### src/rtl/arp_tx_engine_pkg.sv
`default_nettype none
// +--------------------------------------------------------------------+
// | Module   : arp_tx_engine_pkg                                       |
// | Purpose  : Shared ARP/Ethernet constants, FSM types and byte-pick   |
// |            helpers for the ARP transmit path.                      |
// | Revision : 1.0  initial release                                    |
// +--------------------------------------------------------------------+
`ifndef SocketInUDPGP
`define SocketInUDPGP 4'd3
`endif

package arp_tx_engine_pkg;

  // Ethernet / ARP field values
  localparam logic [15:0] ARP_ETHERTYPE  = 16'h0806;
  localparam logic [15:0] ARP_HTYPE_ETH  = 16'h0001;
  localparam logic [15:0] ARP_PTYPE_IPV4 = 16'h0800;
  localparam logic [7:0]  ARP_HLEN       = 8'h06;
  localparam logic [7:0]  ARP_PLEN       = 8'h04;
  localparam logic [15:0] ARP_OP_REQ     = 16'h0001;
  localparam logic [15:0] ARP_OP_REP     = 16'h0002;

  // Frame is header + ARP body + zero pad, no FCS
  localparam int          ARP_FRAME_LEN  = 60;
  localparam logic [5:0]  ARP_LAST_IDX   = 6'(ARP_FRAME_LEN - 1);

  // Socket mode in which the destination is multicast and never resolved
  localparam logic [3:0]  SOCKET_IN_UDPGP = `SocketInUDPGP;

  typedef enum logic [1:0] {
    ST_IDLE = 2'd0,
    ST_ARB  = 2'd1,
    ST_SEND = 2'd2,
    ST_GAP  = 2'd3
  } arp_state_e;

  typedef enum logic {
    KIND_REQ = 1'b0,
    KIND_REP = 1'b1
  } arp_kind_e;

  // Everything the byte mux needs, frozen at frame selection time
  typedef struct packed {
    arp_kind_e   kind;
    logic [47:0] local_mac;
    logic [31:0] local_ip;
    logic [47:0] peer_mac;   // requester MAC for replies, unused for requests
    logic [31:0] peer_ip;    // TPA: requester IP or address being resolved
  } arp_frame_t;

  // Byte idx (0 = MSB) of a 48-bit MAC
  function automatic logic [7:0] mac_byte(input logic [47:0] mac, input logic [5:0] idx);
    return 8'((mac << {idx, 3'b000}) >> 40);
  endfunction

  // Byte idx (0 = MSB) of a 32-bit IPv4 address
  function automatic logic [7:0] ip_byte(input logic [31:0] ip, input logic [5:0] idx);
    return 8'((ip << {idx, 3'b000}) >> 24);
  endfunction

endpackage
`default_nettype wire

### src/rtl/arp_frame_mux.sv
`default_nettype none
// +--------------------------------------------------------------------+
// | Module   : arp_frame_mux                                           |
// | Purpose  : Combinational byte selector for the 60-byte ARP frame,   |
// |            indexed by the transmit byte counter.                   |
// | Revision : 1.0  initial release                                    |
// +--------------------------------------------------------------------+
module arp_frame_mux
  import arp_tx_engine_pkg::*;
(
  input  logic        is_rep,
  input  logic [47:0] local_mac,
  input  logic [31:0] local_ip,
  input  logic [47:0] peer_mac,
  input  logic [31:0] peer_ip,
  input  logic [5:0]  cnt,
  output logic [7:0]  data
);

  // Map byte index to frame field; request and reply differ in dst MAC, OPER and THA
  always_comb begin
    data = 8'h00;
    case (cnt) inside
      [6'd0:6'd5]:   data = is_rep ? mac_byte(peer_mac, cnt) : 8'hFF;
      [6'd6:6'd11]:  data = mac_byte(local_mac, cnt - 6'd6);
      6'd12:         data = ARP_ETHERTYPE[15:8];
      6'd13:         data = ARP_ETHERTYPE[7:0];
      6'd14:         data = ARP_HTYPE_ETH[15:8];
      6'd15:         data = ARP_HTYPE_ETH[7:0];
      6'd16:         data = ARP_PTYPE_IPV4[15:8];
      6'd17:         data = ARP_PTYPE_IPV4[7:0];
      6'd18:         data = ARP_HLEN;
      6'd19:         data = ARP_PLEN;
      6'd20:         data = is_rep ? ARP_OP_REP[15:8] : ARP_OP_REQ[15:8];
      6'd21:         data = is_rep ? ARP_OP_REP[7:0] : ARP_OP_REQ[7:0];
      [6'd22:6'd27]: data = mac_byte(local_mac, cnt - 6'd22);
      [6'd28:6'd31]: data = ip_byte(local_ip, cnt - 6'd28);
      [6'd32:6'd37]: data = is_rep ? mac_byte(peer_mac, cnt - 6'd32) : 8'h00;
      [6'd38:6'd41]: data = ip_byte(peer_ip, cnt - 6'd38);
      default:       data = 8'h00;
    endcase
  end

endmodule
`default_nettype wire

### src/rtl/arp_tx_engine.sv
`default_nettype none
// +--------------------------------------------------------------------+
// | Module   : arp_tx_engine                                           |
// | Purpose  : ARP frame transmitter. Answers ARP requests for our IP   |
// |            and periodically asks for SetDataDstIP while unresolved, |
// |            streaming 60-byte frames to the MAC TX arbiter.         |
// | Revision : 1.0  initial release                                    |
// +--------------------------------------------------------------------+
module arp_tx_engine
  import arp_tx_engine_pkg::*;
#(
  parameter int REQ_PERIOD = 125_000_000,
  parameter int TIMER_W    = 27
)(
  input  logic        clk,
  input  logic        rst,
  input  logic [47:0] SetLocalMAC,
  input  logic [31:0] SetLocalIP,
  input  logic [31:0] SetDataDstIP,
  input  logic [3:0]  SetWorkProtocol,
  input  logic        ARPReqReced,
  input  logic [47:0] RecSrcMacAddr,
  input  logic [31:0] RecSrcIP,
  input  logic        DstMacAddrRdy,
  output logic        ArpTxReq,
  input  logic        ArpTxGrant,
  output logic [7:0]  ArpTxData,
  output logic        ArpTxValid,
  output logic        ArpTxSof,
  output logic        ArpTxEof,
  input  logic        ArpTxReady
);

  localparam logic [TIMER_W-1:0] TIMER_LAST = TIMER_W'(REQ_PERIOD - 1);

  // FSM and frame registers
  arp_state_e   state_q, state_d;
  logic         req_q, req_d;
  logic         valid_q, valid_d;
  logic [5:0]   cnt_q, cnt_d;
  arp_frame_t   frame_q, frame_d;

  // Pending work, reply capture and request timer
  logic         rep_pend_q, rep_pend_d;
  logic         req_pend_q, req_pend_d;
  logic [47:0]  rep_mac_q, rep_mac_d;
  logic [31:0]  rep_ip_q, rep_ip_d;
  logic [TIMER_W-1:0] timer_q, timer_d;
  logic [31:0]  dst_ip_prev_q, dst_ip_prev_d;

  logic         hold_off;
  logic         timer_wrap;
  logic         dst_change;
  logic         take_rep;
  logic         take_req;
  logic [7:0]   mux_data;

  // Requests are pointless once the MAC is known or in multicast mode
  assign hold_off   = DstMacAddrRdy | (SetWorkProtocol == SOCKET_IN_UDPGP);
  assign timer_wrap = !hold_off && (timer_q == TIMER_LAST);
  assign dst_change = !hold_off && (SetDataDstIP != dst_ip_prev_q);

  // IDLE picks a frame; a pending reply always goes first
  assign take_rep = (state_q == ST_IDLE) && rep_pend_q;
  assign take_req = (state_q == ST_IDLE) && !rep_pend_q && req_pend_q;

  // Pend flags and timer: a set in the same cycle as a clear wins
  always_comb begin
    timer_d       = hold_off ? '0 : (timer_wrap ? '0 : timer_q + 1'b1);
    dst_ip_prev_d = SetDataDstIP;
    rep_mac_d     = ARPReqReced ? RecSrcMacAddr : rep_mac_q;
    rep_ip_d      = ARPReqReced ? RecSrcIP : rep_ip_q;

    rep_pend_d = rep_pend_q;
    if (take_rep)    rep_pend_d = 1'b0;
    if (ARPReqReced) rep_pend_d = 1'b1;

    req_pend_d = req_pend_q;
    if (take_req || hold_off)      req_pend_d = 1'b0;
    if (timer_wrap || dst_change)  req_pend_d = 1'b1;
  end

  // Next-state logic for IDLE -> ARB -> SEND -> GAP -> IDLE
  always_comb begin
    state_d = state_q;
    req_d   = req_q;
    valid_d = valid_q;
    cnt_d   = cnt_q;
    frame_d = frame_q;
    case (state_q)
      ST_IDLE: begin
        if (rep_pend_q || req_pend_q) begin
          state_d           = ST_ARB;
          req_d             = 1'b1;
          frame_d.kind      = rep_pend_q ? KIND_REP : KIND_REQ;
          frame_d.local_mac = SetLocalMAC;
          frame_d.local_ip  = SetLocalIP;
          frame_d.peer_mac  = rep_pend_q ? rep_mac_q : 48'h0;
          frame_d.peer_ip   = rep_pend_q ? rep_ip_q : SetDataDstIP;
        end
      end
      ST_ARB: begin
        if (ArpTxGrant) begin
          state_d = ST_SEND;
          valid_d = 1'b1;
          cnt_d   = 6'd0;
        end
      end
      ST_SEND: begin
        if (valid_q && ArpTxReady) begin
          if (cnt_q == ARP_LAST_IDX) begin
            state_d = ST_GAP;
            valid_d = 1'b0;
            req_d   = 1'b0;
            cnt_d   = 6'd0;
          end else begin
            cnt_d = cnt_q + 6'd1;
          end
        end
      end
      ST_GAP: begin
        state_d = ST_IDLE;
      end
      default: begin
        state_d = ST_IDLE;
        req_d   = 1'b0;
        valid_d = 1'b0;
        cnt_d   = 6'd0;
      end
    endcase
  end

  // FSM, output and snapshot registers; reset aborts any frame in flight
  always_ff @(posedge clk) begin
    if (!rst) begin
      state_q <= ST_IDLE;
      req_q   <= 1'b0;
      valid_q <= 1'b0;
      cnt_q   <= 6'd0;
      frame_q <= '0;
    end else begin
      state_q <= state_d;
      req_q   <= req_d;
      valid_q <= valid_d;
      cnt_q   <= cnt_d;
      frame_q <= frame_d;
    end
  end

  // Pend/timer registers; a request is owed straight out of reset
  always_ff @(posedge clk) begin
    if (!rst) begin
      rep_pend_q    <= 1'b0;
      req_pend_q    <= 1'b1;
      rep_mac_q     <= 48'h0;
      rep_ip_q      <= 32'h0;
      timer_q       <= '0;
      dst_ip_prev_q <= SetDataDstIP;
    end else begin
      rep_pend_q    <= rep_pend_d;
      req_pend_q    <= req_pend_d;
      rep_mac_q     <= rep_mac_d;
      rep_ip_q      <= rep_ip_d;
      timer_q       <= timer_d;
      dst_ip_prev_q <= dst_ip_prev_d;
    end
  end

  arp_frame_mux u_frame_mux (
    .is_rep    (frame_q.kind == KIND_REP),
    .local_mac (frame_q.local_mac),
    .local_ip  (frame_q.local_ip),
    .peer_mac  (frame_q.peer_mac),
    .peer_ip   (frame_q.peer_ip),
    .cnt       (cnt_q),
    .data      (mux_data)
  );

  assign ArpTxReq   = req_q;
  assign ArpTxValid = valid_q;
  assign ArpTxData  = valid_q ? mux_data : 8'h00;
  assign ArpTxSof   = valid_q && (cnt_q == 6'd0);
  assign ArpTxEof   = valid_q && (cnt_q == ARP_LAST_IDX);

endmodule
`default_nettype wire

### config.mk
export PLATFORM = asap7
export DESIGN_NAME = arp_tx_engine
export DESIGN_NICKNAME = d
export VERILOG_FILES = /design/src/rtl/arp_tx_engine_pkg.sv /design/src/rtl/arp_frame_mux.sv /design/src/rtl/arp_tx_engine.sv
export SDC_FILE = /design/constraint.sdc
export NUM_CORES = 1
export LEC_CHECK = 0
export BUFFER_PORTS_ARGS = -buffer_cell BUFx2_ASAP7_75t_R
export CAP_MARGIN = 10
export CORE_ASPECT_RATIO = 0.6
export CORE_MARGIN = 2
export CORE_UTILIZATION = 45
export CORNER = TC
export CTS_CLUSTER_DIAMETER = 25
export CTS_CLUSTER_SIZE = 20
export DETAILED_ROUTE_END_ITERATION = 16
export HOLD_SLACK_MARGIN = 15.0
export PLACE_DENSITY = 0.66
export REMOVE_ABC_BUFFERS = 1
export SLEW_MARGIN = 20
export SYNTH_ARGS = -nofsm -noshare
export SYNTH_HDL_FRONTEND = slang
export SYNTH_SLANG_ARGS = --single-unit
### constraint.sdc
# times in ps, capacitances in fF
create_clock -name clk -period 365 [get_ports clk]
set_input_delay 73 -clock clk [delete_from_list [all_inputs] [get_ports clk]]
set_output_delay 73 -clock clk [all_outputs]
set_load 2 [all_outputs]
Yosys cells after proc, flatten, opt, wreduce, memory -nomap -nowiden
Index checks and enable logic that the tools add are counted.
{ "word_totals": {"ff_bits": 312, "in_bits": 202, "output_inout_bits": 12} }
{ "op_classes": {"addsub": 7, "order_cmp": 12, "n_eq_ne": 21, "shift": 6, "mux": 40, "bitwise": 2, "n_reduce_logical": 31} }
{ "op_table": {"columns": ["op", "count"], "rows": [
  ["<< shifter 48 x 9 -> 48 bit", 4],
  ["2-to-1 mux 8 bit", 19],
  ["<< shifter 32 x 9 -> 32 bit", 2],
  ["2-to-1 mux 48 bit", 1],
  ["== test 6 x 5 -> 1 bit, second input constant", 6],
  ["2-to-1 mux 32 bit", 1],
  ["!= test 32 bit", 1],
  ["adder 27 x 1 -> 27 bit, second input constant", 1],
  ["== test 27 bit, second input constant", 1],
  ["== test 6 x 4 -> 1 bit, second input constant", 4],
  ["2-to-1 mux 6 bit", 3],
  ["logical AND 1 bit", 14],
  [">= comparator 6 x 5 -> 1 bit, second input constant", 2],
  [">= comparator 6 bit, second input constant", 2],
  ["less-or-equal comparator 6 x 5 -> 1 bit, second input constant", 2],
  ["less-or-equal comparator 6 bit, second input constant", 2],
  ["one-hot mux 6 bit (2 select lines)", 1],
  ["AND reduction 4 bit", 3],
  ["subtractor 6 x 5 -> 6 bit, second input constant", 2],
  ["subtractor 6 bit, second input constant", 2],
  ["2-to-1 mux 2 bit", 5],
  ["one-hot mux 2 bit (4 select lines)", 1],
  ["2-to-1 mux 1 bit", 7],
  ["adder 6 x 1 -> 6 bit, second input constant", 1],
  ["other kinds (23)", 32]
]} }

Logic depth before layout (Yosys ltp)
Gate-level depths: netlist (run 1).
{ "depth": {"depth_word": 19, "mapped_depth": 8} }

Modules after synthesis
Synthesis (run 1) repeated with hierarchy kept, for this count alone.
{ "unflattened": {"cells_unflattened": 1701, "area_unflattened_um2": 220.348} }
{ "by_module_without_submodules": {"columns": ["mod", "instances", "cells_per_inst", "area_each_um2", "seq_area_each_um2"], "rows": [
  ["arp_tx_engine", 1, 1301, 183.766, 90.979],
  ["arp_frame_mux", 1, 400, 36.581, 0.000]
]} }

Worst setup path after synthesis (run 1)
Ideal clock, no wire load.
{ "synth_timing": {"kind": "reg-to-reg", "from": "reg timer_q[0]", "to": "reg timer_q[26]", "arrival_time_ps": 340.1, "t_required_ps": 344.8, "setup_slack_ps": 4.8, "stages_incl_launch_ff": 8, "period_less_slack_ps": 360.2, "cell_sequence": "DFFHQNx1 > OR5x1 > OR4x1 > BUFx3 > OR4x2 > OR4x1 > OAI21x1 > AND3x2"} }
{ "synth_via": {"elab_chain_cells": 3} }
{ "synth_lines": {"columns": ["item", "line", "rtl"], "rows": [
  ["from (decl)", "arp_tx_engine.sv:48", "logic [TIMER_W-1:0] timer_q, timer_d;"],
  ["from (signal assigned)", "arp_tx_engine.sv:164", "timer_q <= timer_d;"],
  ["branches (longest 3 deep; another with adder 27 x 1 -> 27 bit)", null, null]
]} }
Parallel ways; which one is timed is not known.
A chain may end at the register's enable or synchronous reset.

Final worst setup path (run 1)
{ "layout_timing": {"from": "reg cnt_q[0]", "to": "out ArpTxData[6]"} }
{ "layout_via": {"elab_chain_cells": 19} }
{ "layout_lines": {"columns": ["item", "line", "rtl"], "rows": [
  ["from (decl)", "arp_tx_engine.sv:40", "logic [5:0] cnt_q, cnt_d;"],
  ["from (signal assigned)", "arp_tx_engine.sv:145", "cnt_q <= cnt_d;"],
  ["subtractor 6 bit (tied with other cells)", "arp_frame_mux.sv:38", "[6'd32:6'd37]: data = is_rep ? mac_byte(peer_mac, cnt - 6'd32) : 8'h00;"],
  ["<< shifter 48 x 9 -> 48 bit (tied with other cells)", "arp_tx_engine_pkg.sv:53", "return 8'((mac << {idx, 3'b000}) >> 40);"],
  ["2-to-1 mux 8 bit, on equally long branches", "arp_frame_mux.sv:38, arp_frame_mux.sv:23", null],
  ["2-to-1 mux 8 bit (14 in a row)", "arp_frame_mux.sv:23", "case (cnt) inside"],
  ["2-to-1 mux 8 bit *", "arp_frame_mux.sv:23", null],
  ["2-to-1 mux 8 bit *", "arp_tx_engine.sv:181", "assign ArpTxData = valid_q ? mux_data : 8'h00;"],
  ["to (decl)", "arp_tx_engine.sv:27", "output logic [7:0] ArpTxData,"]
]} }
Every way passes the cells marked *; elsewhere a longest branch is shown, timed or not.

==> summary.md, run 1 <==
| Metric | Value |
|---|---|
| Clock sinks | ~310 |
| Residual DRC | 0 |
| Total GRT Usage | 0.0884 |
| CTS Buffer Depth | 3 |
| Top delay family on crit path | compound AO/OA/AOI/OAI gates |
| Slew Limit Fails | 0 |
| I/O pin total | 214 |
| Initial DRC count | 513 |
| Top cell by count, worst path | BUFx6f |
| Clk_skew | approximately 11 ps |
| Port Buffers | 213 |
| Place WS | -16.4 ps |
| Worst setup SP type | flip-flop |
| HP Class | in -> reg |
| Post-route cell area | roughly 250 um2 |
| Total power | between 2 and 2.5 mW |
| WL/cell | about 2.5 um |
| Hpwl dp | between 3 and 4 mm |
| Full die area | around 650 um2 |
| Failing checks | setup timing |
| Synth cell types | 31 |
| Share of cells above drive strength 1 | 0.519 |
| Status | finished, violations left |
| CTS buffer count | 19 |
| Core Region | ~450 um2 |
| Critical Path Max Stage Delay | 68 ps |
| Fin util | 0.561 |
| Setup TNS | -923 ps |
| Fmax | 2110 MHz |
| Std cell rows | 60 |
| Vias per cell | approximately 7.5 |
| Worst setup EP type | output port |
| Inst Count DP | ~1800 |
| First-pass GRT wire length | ~7.6 mm |
| Max VDD drop | about 3.6 mV |
| Minimum clock period | roughly 480 ps |
| Most common cell after layout, fill and taps aside | BUFx2 |
| Crit path cell chain | BUFx6f, BUFx12f, NAND2x1, OA211x2, AO21x1, AO32x1, AO222x2, OA21x2, BUFx6f |
| Clk root buf | BUFx8 |
| CTS tree | built |
| Die height | ~21 um |
| Yosys reg bits | between 300 and 400 |
| Syn Area/Cell | approximately 0.14 um2 |
| Synth warn | 1 |
| Fin. Hold Viols | 0 |
| Fill cell count | 2304 |
| Clk Latency, worst-skew pair | 93 ps |
| RSZ-0062 raised after global routing | yes |
| Worst path buffer plus inverter count | 3 |
| Most frequent cells in the layout | BUFx2, DFFHQNx1, NAND2x1, OA211x2, AND2x2 |
| Power per Cell Area | between 9000 and 10000 mW/mm2 |
| Slew @ Worst Pin | 207 ps |
| Vias in the first global route | 14100 |
| Initial core utilization | 0.463 |
| Syn Inst Count | 1507 |
| Final setup fails | 10 |
| GR Overflow Total | 0 |
| Post-DP Area | approximately 230 um2 |
| Crit-path slowest cell | DFFHQNx3 |
| Hold WS | 20.4 ps |
| Synth-to-layout area growth | 21.2% |
| Routed Antenna Nets | 0 |
| Nets | 2111 |
| Max FO, Critical Path | 16 |
| CTS clk-pin slew, worst paths | around 18 ps |
| Setup slack after layout | -110 ps |
| First-pass DRT Iterations | 4 |
| Pleak | approximately 240 nW |
| Critical path required time | 292 ps |
| Post-route clock period utilization | 1.30 |
| Htree depth | 1 |
| Vias | about 15000 |
| Kind of critical path | reg -> out |
| # diodes | 0 |
| Non-Filler Instances | a little over 2000 |
| Die W | between 30 and 40 um |
| Sequential share of the synthesized area | 0.439 |
| Total wire length | a little over 5 mm |
| Max_cap viols | 0 |
| Crit path DAT | 402 ps |
| Routability cong. | a little under 0.6 |
| Pin count of the biggest net entering global routing | 117 |
| Rel. slew slack | 0.352 |
| Mapped Area | slightly above 200 um2 |
final cells by class:
cell class              instances  area (um2)  share of cell area
clock buffers                  25        6.09              0.0242
repair buffers                505        41.9               0.167
multi-input cells            1002         104               0.415
flip-flops and latches        312        91.0               0.362
well taps                     151        4.40              0.0175
inverters                      69        3.15              0.0125
clock inverters                 2       0.467             0.00186
cell usage after synthesis:
cell / number / area (um2)
AND2x2: 77 / 6.74
AND3x1: 34 / 2.97
AND3x2: 1 / 0.102
AND4x1: 9 / 0.919
AND5x1: 8 / 0.933
AO21x1: 60 / 5.25
AO221x1: 8 / 1.17
AO222x2: 5 / 0.875
AO22x1: 2 / 0.262
AO32x1: 12 / 1.40
AO33x2: 1 / 0.146
AOI211x1: 1 / 0.175
AOI21x1: 5 / 0.583
BUFx2: 123 / 8.97
BUFx3: 1 / 0.0875
DFFHQNx1: 312 / 91.0
INVx1: 69 / 3.02
NAND2x1: 242 / 21.2
NOR2x1: 45 / 3.94
OA211x2: 242 / 28.2
OA21x2: 36 / 3.67
OA31x2: 1 / 0.219
OAI21x1: 36 / 4.20
OAI22x1: 48 / 7.00
OR2x2: 54 / 4.72
OR3x1: 16 / 1.40
OR4x1: 17 / 1.74
OR4x2: 1 / 0.117
OR5x1: 4 / 0.467
XNOR2x2: 2 / 0.321
XOR2x2: 35 / 5.61
worst register-to-register path, stage by stage, from the launching register on:
cell      delay (ps)
DFFHQNx1          65
OR5x1             50
OR4x1             49
OR4x2             60
OR4x1             54
OAI21x1           16
AND3x2            29
what timing repair did:
item                                    CTS  global route
pin swaps                                 0            14
hold buffers                            203             3
cloned                                    0             3
endpoints found under the hold margin   171             3
resized for setup                        12            39
setup buffers                             5            11
endpoints found under the setup margin   10            10
per-layer routing:
layer	GRT usage	routed length (um)	vias up
M1	-	-	6086
M2	0.226	2220	8414
M3	0.158	2190	785
M4	0.0243	397	187
M5	0.0271	254	0
M6	0	0	0
M7	0	0	-
flip-flops by register name, summed over array words and instances, names as in the netlist:
| name | flops |
|---|---|
| frame_q | 161 |
| rep_mac_q | 48 |
| dst_ip_prev_q | 32 |
| rep_ip_q | 32 |
| timer_q | 27 |
| cnt_q | 6 |
| state_q | 2 |
| ArpTxReq | 1 |
| ArpTxValid | 1 |
| rep_pend_q | 1 |
| req_pend_q | 1 |
kinds of logic (layout without fill, tap and decap cells):
group,count (synthesis),in the layout,share of synthesized area
and+or+nand+nor,508,508,0.218
AOI/OAI and AO/OA,457,457,0.256
DFF,312,312,0.439
buffers and inverters,193,601,0.0582
xor gates and xnor gates,37,37,0.0286
worst paths after layout:
check	startpoint	to	slack (ps)	depth (start not counted)
hold reg to reg	rep_mac_q[27]	frame_q[59]	62	2
setup / recovery	cnt_q[0]	ArpTxData[6]	-110	9
setup reg to reg	timer_q[1]	timer_q[26]	29	6
hold / removal	DstMacAddrRdy	req_pend_q	20	3
power breakdown:
| group | leakage, nW | switching [mW] | total, mW | internal [mW] |
|---|---|---|---|---|
| sequential | 70.5 | 0.0647 | 1.18 | 1.11 |
| clock | 9.66 | 0.353 | 0.703 | 0.349 |
| combinational | 158 | 0.188 | 0.415 | 0.228 |
| total | 238 | 0.606 | 2.29 | 1.69 |
Power figures use the tool's default switching activity.
==> run 2: changes to the inputs <==
- BUFFER_PORTS_ARGS: -buffer_cell BUFx2_ASAP7_75t_R -> default
- DONT_BUFFER_PORTS: default -> 1
- PLACE_DENSITY: 0.66 -> 0.61
==> summary.md, run 2 (synthesis gave the netlist of run 1 again) <==
| Metric | Value |
|---|---|
| Status | finished, violations left |
| Failing checks | setup timing |
| Pleak | about 230 nW |
| DR top layer | M5 |
| First-pass GRT wire length | approximately 7.6 mm |
| Fin. Hold Viols | 0 |
| HP Class | in -> reg |
| Pin count of the biggest net entering global routing | approximately 250 |
| First-pass DRT Iterations | 4 |
| Routability cong. | roughly 0.57 |
| Worst setup EP type | output port |
| WL M3 | about 2.2 mm |
| Worst setup SP type | flip-flop |
| CTS tree | built |
| Sw Pwr | between 0.5 and 0.6 mW |
| Htree depth | 1 |
| Critical path required time | around 290 ps |
| Std cell rows | 60 |
| Clk root buf | BUFx8 |
| WL/cell | between 2 and 3 um |
| Power per Cell Area | around 9300 mW/mm2 |
| Max_cap viols | 0 |
| Switch share | 0.261 |
| Place WS | -5.27 ps |
| Share of cells above drive strength 1 | 0.507 |
| Clk_skew | slightly above 10 ps |
| Clk pwr share | 0.305 |
| M4 WL | 441 um |
| Hpwl dp | between 3 and 4 mm |
| Sequential share of power | 0.513 |
| Most common cell after layout, fill and taps aside | BUFx2 |
| Core Region | approximately 450 um2 |
| M2 WL | ~2.3 mm |
| Largest register FFs | 161 |
| Rel. slew slack | 0.162 |
| Max FO, Critical Path | 28 |
| Setup slack after layout | -101 ps |
| Final setup fails | 9 |
| Crit path DAT | 393 ps |
| Total wire length | about 5.2 mm |
| Port Buffers | 0 |
| Max VDD drop | 3.88 mV |
| Setup TNS | -801 ps |
| Initial core utilization | 0.463 |
| Slew @ Worst Pin | between 200 and 300 ps |
| Die W | roughly 32 um |
| Routed Antenna Nets | 0 |
| Synth-to-layout area growth | 18.8% |
| Fmax | around 2100 MHz |
| Nets | between 2000 and 2500 |
| Clk Latency, worst-skew pair | between 90 and 100 ps |
| Biggest regs | frame_q x161, rep_mac_q x48 |
| Vias per cell | 7.64 |
| Pint | 1.70 mW |
| Largest Register | frame_q |
| Slew Limit Fails | 0 |
| CTS buffer count | 19 |
| CTS Buffer Depth | 3 |
| Most frequent cells in the layout | BUFx2, DFFHQNx1, NAND2x1, OA211x2, AND2x2 |
| Post-route clock period utilization | 1.28 |
| Combinational share of power | 0.182 |
| I/O pin total | ~210 |
| Vias in the first global route | about 14000 |
| Total GRT Usage | 0.0903 |
| Vias | ~15000 |
| Fill cell count | around 2300 |
| Initial DRC count | 540 |
| Die height | approximately 21 um |
| GR Overflow Total | 0 |
| Minimum clock period | 466 ps |
| Full die area | 654 um2 |
| CTS clk-pin slew, worst paths | between 15 and 20 ps |
| Residual DRC | 0 |
| Kind of critical path | reg -> out |
| # diodes | 0 |
| RSZ-0062 raised after global routing | yes |
| Clock sinks | between 300 and 400 |
==> run 2: cell count changes in the layout (fill, tap and decap cells not counted), moves of 2 or more <==
cell and delta:
BUFx12f -4, BUFx10 +2, BUFx4f -3, BUFx3 -9, BUFx2 -12, BUFx6f -17
==> run 2: path summary, 6_finish.rpt <==
kind                          from           end  slack [ps]  cells after the start
hold / removal    SetDataDstIP[22]   frame_q[22]          19                      2
setup / recovery          cnt_q[0]  ArpTxData[5]        -101                      7
hold reg to reg      rep_mac_q[15]   frame_q[47]          66                      2
setup reg to reg        timer_q[1]   timer_q[26]           6                      6
==> run 2: critical path, stage by stage, from the launching register on <==
cell      delay, ps
DFFHQNx3         79
BUFx12f          30
NAND2x1          11
OA211x2          35
AO21x1           25
AO32x1           36
AO222x2          47
OA21x2           30
==> run 2: layer usage <==
metal	GRT usage	vias up
M2	0.234	8453
M7	0	-
M5	0.0293	0
M1	-	5998
M6	0	0
M3	0.156	808
M4	0.0260	179
==> run 2: layout make-up <==
type	count	area, um2	area share
Clock buffer	25	6.09	0.0247
Multi-Input combinational cell	1002	105	0.425
Timing Repair Buffer	461	36.6	0.149
Inverter	69	3.08	0.0125
Sequential cell	312	91.0	0.370
Tap cell	151	4.40	0.0179
Clock inverter	2	0.467	0.00189
==> run 2: repair_timing <==
action                                  CTS  global route
endpoints found under the hold margin   201            36
endpoints found under the setup margin   10            10
gates cloned                              0             1
resized for setup                         2             7
setup buffers                             2             1
pin swaps                                 0             1
hold buffers                            326            72
==> run 2: power by group through the flow <==
stage	clock network (mW)	registers, mW	logic, mW
after floorplan	0	1.20	0.336
after global placement	0	1.21	0.309
after detailed placement	0	1.21	0.311
after CTS	0.705	1.18	0.393
after global routing	0.736	1.18	0.438
final	0.700	1.18	0.418
==> run 2: metrics by stage <==
stage,std cells,util,hold WS (ps),area [um2],power (mW)
2_1_floorplan,1383,-,62.4,198,1.53
5_1_grt,2022,0.550,15.0,246,2.35
3_3_place_gp,1592,0.467,62.7,209,1.52
3_5_place_dp,1592,0.467,62.6,209,1.52
4_1_cts,1947,0.535,-21.8,240,2.27
6_report,2022,0.550,19.4,246,2.29
==> run 3: changes to the inputs <==
- CORE_UTILIZATION: 45 -> 35
- PLACE_DENSITY: 0.61 -> 0.5
==> summary.md, run 3 (synthesis gave the netlist of run 1 again) <==
| Metric | Value |
|---|---|
| First-pass GRT wire length | about 8.1 mm |
| Status | finished, violations left |
| Rel. slew slack | 0.121 |
| Fmax | between 2000 and 2500 MHz |
| Worst Setup EP | ArpTxData[7] |
| Pint | ~1.7 mW |
| Hpwl dp | roughly 3.9 mm |
| CTS clk-pin slew, worst paths | about 18 ps |
| Failing checks | setup timing |
| Slew @ Worst Pin | 281 ps |
| Critical path required time | roughly 290 ps |
| Largest Register | frame_q |
| Combinational share of power | 0.187 |
| Total GRT Usage | 0.0780 |
| Vias per cell | 7.48 |
| Hold_sp | SetDataDstIP[10] |
| RSZ-0062 raised after global routing | yes |
| Slew Limit Fails | 0 |
| Post-route cell area | around 250 um2 |
| CTS tree | built |
| Fill cell count | 2896 |
| First-pass DRT Iterations | 5 |
| Pleak | roughly 230 nW |
| Max FO, Critical Path | 20 |
| Port Buffers | 0 |
| Worst hold stages | 3 |
| Pin count of the biggest net entering global routing | about 250 |
| RR Startpoint | timer_q[4] |
| Die W | 35.4 um |
| Critical path origin | cnt_q[0] |
| Initial DRC count | just over 400 |
| Max_cap viols | 0 |
| Routability cong. | 0.551 |
| Fin. Hold Viols | 0 |
| Power per Cell Area | between 9000 and 10000 mW/mm2 |
| Share of cells above drive strength 1 | 0.512 |
| HP Class | in -> reg |
| I/O pin total | 214 |
| Setup TNS | -773 ps |
| Initial core utilization | 0.355 |
| Residual DRC | 0 |
| Most frequent cells in the layout | BUFx2, DFFHQNx1, NAND2x1, OA211x2, AND2x2 |
| Sw Pwr | approximately 0.61 mW |
| Total wire length | between 5 and 6 mm |
| Hold WS | 18.5 ps |
| Biggest regs | frame_q x161, rep_mac_q x48 |
| R2r setup slk | around 14 ps |
| Sequential share of power | 0.509 |
| # diodes | 0 |
| Largest register FFs | 161 |
| Post-route clock period utilization | 1.26 |
| Worst setup EP type | output port |
| Fin util | 0.427 |
| Worst setup SP type | flip-flop |
| Clk_skew | between 9 and 10 ps |
| Switch share | 0.265 |
| Setup slack after layout | -96.5 ps |
| CTS Buffer Depth | 3 |
| Core Region | between 500 and 600 um2 |
| Max VDD drop | 3.69 mV |
| CTS buffer count | 19 |
| Clk Latency, worst-skew pair | between 90 and 100 ps |
| Die height | between 20 and 25 um |
| Vias in the first global route | roughly 14000 |
| Std cell rows | around 70 |
| Clock sinks | about 310 |
| Reg2reg path depth | 6 |
| Full die area | 810 um2 |
| Final setup fails | 9 |
| Minimum clock period | 461 ps |
| R2r endpoint | timer_q[24] |
| Nets | ~2100 |
| Routed Antenna Nets | 0 |
| WL/cell | 2.68 um |
| GR Overflow Total | 0 |
| Kind of critical path | reg -> out |
| Htree depth | 1 |
| Clk root buf | BUFx8 |
| Crit path DAT | 389 ps |
| Vias | about 15000 |
| Post-DP Area | between 200 and 250 um2 |
| Most common cell after layout, fill and taps aside | BUFx2 |
| Synth-to-layout area growth | 20.2% |
| Clk pwr share | 0.304 |
==> run 3: cell types whose count changed in the layout (fill, tap and decap cells not counted), sizes merged <==
cell / delta
BUF: +14
==> run 3: per-stage QoR <==
step | power, mW | worst slack, ps | cells
floorplan | 1.53 | -739 | 1383
global placement | 1.53 | 2.44 | 1623
detailed placement | 1.53 | -0.0195 | 1623
CTS | 2.29 | -96.9 | 1989
global route | 2.38 | -108 | 2058
finish | 2.31 | -96.5 | 2058
==> run 3: worst min-delay path by stage <==
stage | end | slack [ps]
after floorplan | dst_ip_prev_q[0] | 62
final | dst_ip_prev_q[10] | 19
after CTS | dst_ip_prev_q[16] | -24
after global routing | dst_ip_prev_q[10] | 15
after global placement | dst_ip_prev_q[13] | 63
after detailed placement | dst_ip_prev_q[19] | 63
==> run 3: area by class of cell <==
cell class	instances	area, um2	area share
tap	173	5.04	0.0202
multi-input combinational	1002	105	0.420
clock buffer	25	6.09	0.0244
inverter	69	3.09	0.0124
sequential	312	91.0	0.365
clock inverter	2	0.467	0.00187
timing repair buffer	475	39.0	0.156
==> run 3: power by group through the flow <==
stage / registers (mW) / clock network [mW] / logic (mW)
final: 1.18 / 0.703 / 0.432
after global routing: 1.18 / 0.742 / 0.457
after CTS: 1.18 / 0.712 / 0.404
after detailed placement: 1.21 / 0 / 0.320
after global placement: 1.21 / 0 / 0.319
after floorplan: 1.20 / 0 / 0.336
==> run 3: per-layer routing <==
layer | track usage | part of all wire | wire length, um
M2 | 0.201 | 0.46 | 2540
M3 | 0.132 | 0.41 | 2270
M4 | 0.0262 | 0.076 | 421
M5 | 0.0237 | 0.050 | 278
M6 | 0 | 0 | 0
M7 | 0 | 0 | 0
==> run 3: worst max-delay path, cell delays in order, from the launching register on <==
cell and delay, ps:
DFFHQNx3 80, BUFx12f 28, OA211x2 42, AO21x1 26, AO32x1 32, AO222x2 43
OA21x2 31
==> run 3: what timing repair did <==
| action | 4_1_cts | 5_1_grt |
|---|---|---|
| endpoints found under the hold margin | 211 | 35 |
| resized for setup | 11 | 2 |
| pin swaps | 6 | 2 |
| setup buffers | 6 | 5 |
| setup endpoints to repair | 10 | 11 |
| hold buffers | 332 | 62 |
| cloned | 1 | 0 |
